File: config.mk
export PLATFORM = asap7
export DESIGN_NAME = regfile_mp_scoreboard
export DESIGN_NICKNAME = d
export VERILOG_FILES = /design/src/rtl/regfile_mp_scoreboard.sv
export SDC_FILE = /design/constraint.sdc
export NUM_CORES = 2
export LEC_CHECK = 0
export ABC_CLOCK_PERIOD_IN_PS = 5470
export BUFFER_PORTS_ARGS = -buffer_cell BUFx4_ASAP7_75t_R
export CORE_MARGIN = 1.5
export CORE_UTILIZATION = 50
export CORNER = WC
export CTS_CLUSTER_DIAMETER = 5
export DETAILED_ROUTE_END_ITERATION = 7
export HOLD_SLACK_MARGIN = 10.0
export PLACE_DENSITY = 0.69
export SLEW_MARGIN = 20
export SYNTH_ARGS = -nofsm -noshare
export SYNTH_HDL_FRONTEND = slang
export SYNTH_SLANG_ARGS = --single-unit
File: constraint.sdc
# times in ps, capacitances in fF
create_clock -name clk -period 5470 [get_ports clk]
set_input_delay 273.5 -clock clk [delete_from_list [all_inputs] [get_ports clk]]
set_output_delay 273.5 -clock clk [all_outputs]
set_load 2 [all_outputs]
File: src/rtl/regfile_mp_scoreboard.sv
`default_nettype none
// ============================================================================
// Module      : regfile_mp_scoreboard
// Description : Multi-port GPR file with write-through bypass and busy scoreboard.
// Revision    : 1.0 - initial release
// ============================================================================
module regfile_mp_scoreboard #(
    parameter int DATA_W   = 32,
    parameter int ADDR_W   = 5,
    parameter int NUM_RD   = 2,
    parameter int ZERO_REG = 1
) (
    input  logic                     clk,
    input  logic                     rst,
    input  logic [NUM_RD*ADDR_W-1:0] rd_addr,
    output logic [NUM_RD*DATA_W-1:0] rd_data,
    output logic [NUM_RD-1:0]        rd_busy,
    input  logic                     wr0_en,
    input  logic [ADDR_W-1:0]        wr0_addr,
    input  logic [DATA_W-1:0]        wr0_data,
    input  logic                     wr1_en,
    input  logic [ADDR_W-1:0]        wr1_addr,
    input  logic [DATA_W-1:0]        wr1_data,
    input  logic                     claim_en,
    input  logic [ADDR_W-1:0]        claim_addr,
    input  logic                     flush,
    output logic [ADDR_W:0]          busy_cnt
);

    localparam int c_DEPTH = 2**ADDR_W;
    localparam int c_CNT_W = ADDR_W + 1;

    logic [DATA_W-1:0]  regs_q [c_DEPTH];
    logic [DATA_W-1:0]  regs_d [c_DEPTH];
    logic [c_DEPTH-1:0] busy_q;
    logic [c_DEPTH-1:0] busy_d;
    logic [c_CNT_W-1:0] busy_cnt_q;
    logic [c_CNT_W-1:0] busy_cnt_d;

    logic w_wr0_ok;
    logic w_wr1_ok;
    logic w_claim_ok;
    logic w_inc;
    logic w_dec0;
    logic w_dec1;

    assign w_wr0_ok   = wr0_en   && !((ZERO_REG != 0) && (wr0_addr   == '0));
    assign w_wr1_ok   = wr1_en   && !((ZERO_REG != 0) && (wr1_addr   == '0));
    assign w_claim_ok = claim_en && !((ZERO_REG != 0) && (claim_addr == '0));

    // Count deltas are derived from the old busy vector: a set needs a clear bit,
    // a release needs a set bit, so both can never hit the same register.
    assign w_inc  = w_claim_ok && !busy_q[claim_addr];
    assign w_dec0 = wr0_en && busy_q[wr0_addr]
                    && !(w_claim_ok && (claim_addr == wr0_addr));
    assign w_dec1 = wr1_en && busy_q[wr1_addr]
                    && !(w_claim_ok && (claim_addr == wr1_addr))
                    && !(wr0_en && (wr0_addr == wr1_addr));

    always_comb begin
        regs_d = regs_q;
        if (w_wr0_ok) regs_d[wr0_addr] = wr0_data;
        if (w_wr1_ok) regs_d[wr1_addr] = wr1_data;
    end

    always_comb begin
        busy_d     = busy_q;
        busy_cnt_d = busy_cnt_q + c_CNT_W'(w_inc) - c_CNT_W'(w_dec0) - c_CNT_W'(w_dec1);
        if (wr0_en) busy_d[wr0_addr] = 1'b0;
        if (wr1_en) busy_d[wr1_addr] = 1'b0;
        if (w_claim_ok) busy_d[claim_addr] = 1'b1;
        if (flush) begin
            busy_d     = '0;
            busy_cnt_d = '0;
        end
    end

    always_ff @(posedge clk or posedge rst) begin
        if (rst) begin
            for (int i = 0; i < c_DEPTH; i++) regs_q[i] <= '0;
            busy_q     <= '0;
            busy_cnt_q <= '0;
        end else begin
            regs_q     <= regs_d;
            busy_q     <= busy_d;
            busy_cnt_q <= busy_cnt_d;
        end
    end

    assign busy_cnt = busy_cnt_q;

    generate
        for (genvar k = 0; k < NUM_RD; k++) begin : g_rd
            logic [ADDR_W-1:0] w_addr;
            logic [DATA_W-1:0] w_data;
            logic              w_rel;

            assign w_addr = rd_addr[k*ADDR_W +: ADDR_W];
            assign w_rel  = (wr0_en && (wr0_addr == w_addr)) ||
                            (wr1_en && (wr1_addr == w_addr));

            // Later assignments take priority: zero reg, then wr1, then wr0.
            always_comb begin
                w_data = regs_q[w_addr];
                if (wr0_en && (wr0_addr == w_addr)) w_data = wr0_data;
                if (wr1_en && (wr1_addr == w_addr)) w_data = wr1_data;
                if ((ZERO_REG != 0) && (w_addr == '0)) w_data = '0;
            end

            assign rd_data[k*DATA_W +: DATA_W] = w_data;
            assign rd_busy[k] = busy_q[w_addr] & ~w_rel;
        end
    endgenerate

endmodule
`default_nettype wire

==> summary.md <==
| Metric | Value |
|---|---|
| Outcome | `finished clean` |
| Setup crit end kind | `primary output` |
| M3 routed WL | `22.3 mm` |
| Yosys top cell by area | `DFFASRHQNx1` |
| Final Skew | `9.69 ps` |
| Synth top area share | `33.2%` |
| CTS H-tree depth | `4` |
| Routed wire length on M4 | `11.7 mm` |
| Slowest CP cell | `BUFx5` |
| Initial core utilization | `50.2%` |
| Tightest Pin Transition | `286 ps` |
| Wirelength, routed | `49.3 mm` |
| Final net count | `9569` |
| Setup Fix Bufs, Post-CTS | `0` |
| Critical path depth | `13` |
| Final Cycle Share | `30.7%` |
| Number of DRC markers in iteration 0 | `6109` |
| # DRC | `0` |
| Maximum VDD drop | `0.554 mV` |
| DIE AREA | `2650 um2` |
| Yosys warnings | `1` |
| Reg clk slew, reported paths | `15 ps` |
| Vias per inst | `11.0` |
| Final Worst Setup Slack | `3792 ps` |
| Antenna Violating Nets Remaining | `0` |
| Area of the core | `2340 um2` |
| Fmax | `596 MHz` |
| Vias in the first global route | `90000` |
| Slew Limit Headroom | `10.6%` |
| Post-DP HPWL | `28.6 mm` |
| Sequential fraction of the synthesis area | `33.2%` |
| # resized after CTS | `0` |
| Wire length on M2 | `11.3 mm` |
| Hold depth | `2` |
| FP Rows | `179` |
| Mean post-synth cell area | `0.131 um2` |
| WP buf/inv | `6` |
| Final Max Tran Viols | `0` |
| CP required | `5197 ps` |
| WL per Instance | `4.90 um` |
| Reg2Reg Depth | `13` |
| Worst hold path endpoint | `busy_cnt[5]` |
| R2R setup slack | `4655 ps` |
| Routed vias | `111000` |
| Slowest stage delay, CP | `159 ps` |
| CP cell instances | `BUFx12 > BUFx6f > BUFx5 > BUFx3 > BUFx5 > NAND2x1 > OA211x2 > OR3x1 > AND3x1 > OR3x1 > AO21x1 > OA211x2 > BUFx4` |
| RSZ-0062 raised after global routing | `false` |
| IO Pins | `167` |
| Unique cell type count in the Yosys netlist | `44` |
| Top Family by Delay on Critical Path | `buffers and inverters` |
| Die height | `51.5 um` |
| Final min period | `1678 ps` |
| Kind of critical path | `in2out` |
| R2r endpoint | `busy_cnt[3]` |
| GRT Resource Usage Total | `21.0%` |
| Layout cell share with drive strength beyond 1 | `32.6%` |
| CTS tree | `done` |
| Hold Crit Class | `reg2reg` |
| First drt pass iteration count | `6` |
| Reg2reg start | `busy_q[3]` |
| Number of max-cap violations | `0` |
| Port bufs | `166` |
| Routability cong. | `0.652` |
| Flops & latches, synth | `1030` |
| First-pass GRT wire length | `65.7 mm` |
| Clock Latency Late Sink | `161 ps` |
| Startpoint types | `primary input` |
| Ys flop type | `DFFASRHQNx1` |
| LEAKAGE | `12300 nW` |
| Largest net degree at the start of global routing | `98` |
| Synthesized netlist cell count | `9019` |
| Clock tree sinks | `1030` |
| Hold Crit Start | `busy_cnt[5]` |
| GR Overflow Total | `0` |
| DR top layer | `M7` |
| Area grow syn2layout | `9.91%` |
| Setup TNS | `0 ps` |
| Antenna Cells | `0` |
| Final hold vios | `0` |
| Die width | `51.5 um` |
| Top cells by area, synth | `DFFASRHQNx1 (33%), AO221x1 (15%), OA21x2 (9.8%), NOR2x1 (7.5%), OA211x2 (7.2%)` |
| Data arrival, critical path | `1404 ps` |
| CTS max path bufs | `3` |
| Crit path max fanout | `86` |
| CTS buffer count | `175` |
| Pwr dens | `744 nW/um2` |
| Async set or reset register ratio after synthesis | `100%` |
| Mapped cell area | `1180 um2` |
| Setup violators final | `0` |
| Pre-CTS setup slack | `3879 ps` |
| Root buf cell | `BUFx16f` |
| CTS hold repair buffers | `0` |
[stage by stage]
stage / instance area [um2] / util, % / hold WS (ps) / power [mW] / std cells
final: 1290 / 55.2 / 112 / 0.962 / 10100
after global routing: 1290 / 55.2 / 113 / 0.978 / 10100
after CTS: 1290 / 54.9 / 110 / 0.951 / 10000
after detailed placement: 1190 / 50.7 / 110 / 0.554 / 9714
after global placement: 1190 / 50.6 / 108 / 0.551 / 9698
after floorplan: 1220 / - / 97.9 / 0.531 / 10000
[worst max path at each step]
stage,from,endpoint,slack (ps)
2_1_floorplan,rst,busy_cnt[0],106
3_3_place_gp,rd_addr[1],rd_data[2],3880
3_5_place_dp,rd_addr[1],rd_data[2],3879
4_1_cts,rd_addr[1],rd_data[2],3881
5_1_grt,rd_addr[1],rd_data[2],3795
6_report,rd_addr[1],rd_data[2],3792
[final cells by class]
type | instances | area (um2)
Fill cell | 11800 | 1050
Multi-Input combinational cell | 6188 | 669
Sequential cell | 1030 | 390
Clock buffer | 251 | 88.7
Timing Repair Buffer | 475 | 51.6
Tie cell | 1030 | 45.1
Inverter | 572 | 25.5
Tap cell | 448 | 13.1
Clock inverter | 74 | 10.0
[per-layer routing]
layer | global-route usage [%] | vias up
M5 | 8.85 | 173
M2 | 42.2 | 58300
M6 | 0.334 | 31
M7 | 0.343 | -
M1 | - | 32900
M4 | 11.7 | 2662
M3 | 40.9 | 16900
[where the power goes]
group          switching (mW)  internal [mW]
logic                   0.113          0.161
registers              0.0506          0.229
clock network           0.106          0.291
[worst min-delay path, delay by kind of cell (launching register included)]
kind / cells / cell delay, ps
AO/OA/AOI/OAI: 2 / 34
flip-flops: 1 / 98
[flip-flops by register name, indices dropped and copies added, names as in the netlist]
signal / count
busy_cnt: 6
busy_q: 32
regs_q: 992
[cells in the final DEF (no fill, tap or decap), types with 16 or more instances in the layout]
cell	n
AO221x1	1199
OA21x2	1129
DFFASRHQNx1	1030
TIEHIx1	1030
NOR2x1	1011
OA211x2	729
NAND2x1	687
INVx1	561
OR3x1	319
AND2x2	283
AO21x1	262
BUFx24	179
BUFx4	161
AND3x1	157
BUFx2	136
BUFx5	78
OR2x2	66
BUFx3	60
OAI21x1	32
BUFx10	32
AO32x1	31
OA33x2	30
AOI211x1	29
BUFx6f	29
INVx3	28
AOI221x1	27
BUFx8	26
AO22x1	24
OAI22x1	24
OR4x1	23
XOR2x2	23
AO222x2	23
INVx4	18
OA22x2	18
INVx5	16
[Yosys cell counts (18+ instances only)]
library cell	number
AND2x2	283
AND3x1	157
AO21x1	262
AO221x1	1199
AO222x2	23
AO22x1	24
AO32x1	31
AOI211x1	29
AOI221x1	27
BUFx2	1138
BUFx3	72
DFFASRHQNx1	1030
INVx1	571
NAND2x1	687
NOR2x1	1011
OA211x2	729
OA21x2	1129
OA22x2	18
OA33x2	30
OAI21x1	32
OAI22x1	24
OR2x2	66
OR3x1	319
OR4x1	23
XOR2x2	23
[kinds of logic after synthesis]
group,count (synthesis),share of synthesized area (%)
xor gates and xnor gates,35,0.477
adders and majority gates,2,0.0347
and+or+nand+nor,2567,19.2
buffers and inverters,1800,9.96
other,1,0.00372
AOI/OAI and AO/OA,3584,37.2
DFF,1030,33.2
Note: power is estimated with default switching activity, not from simulation.
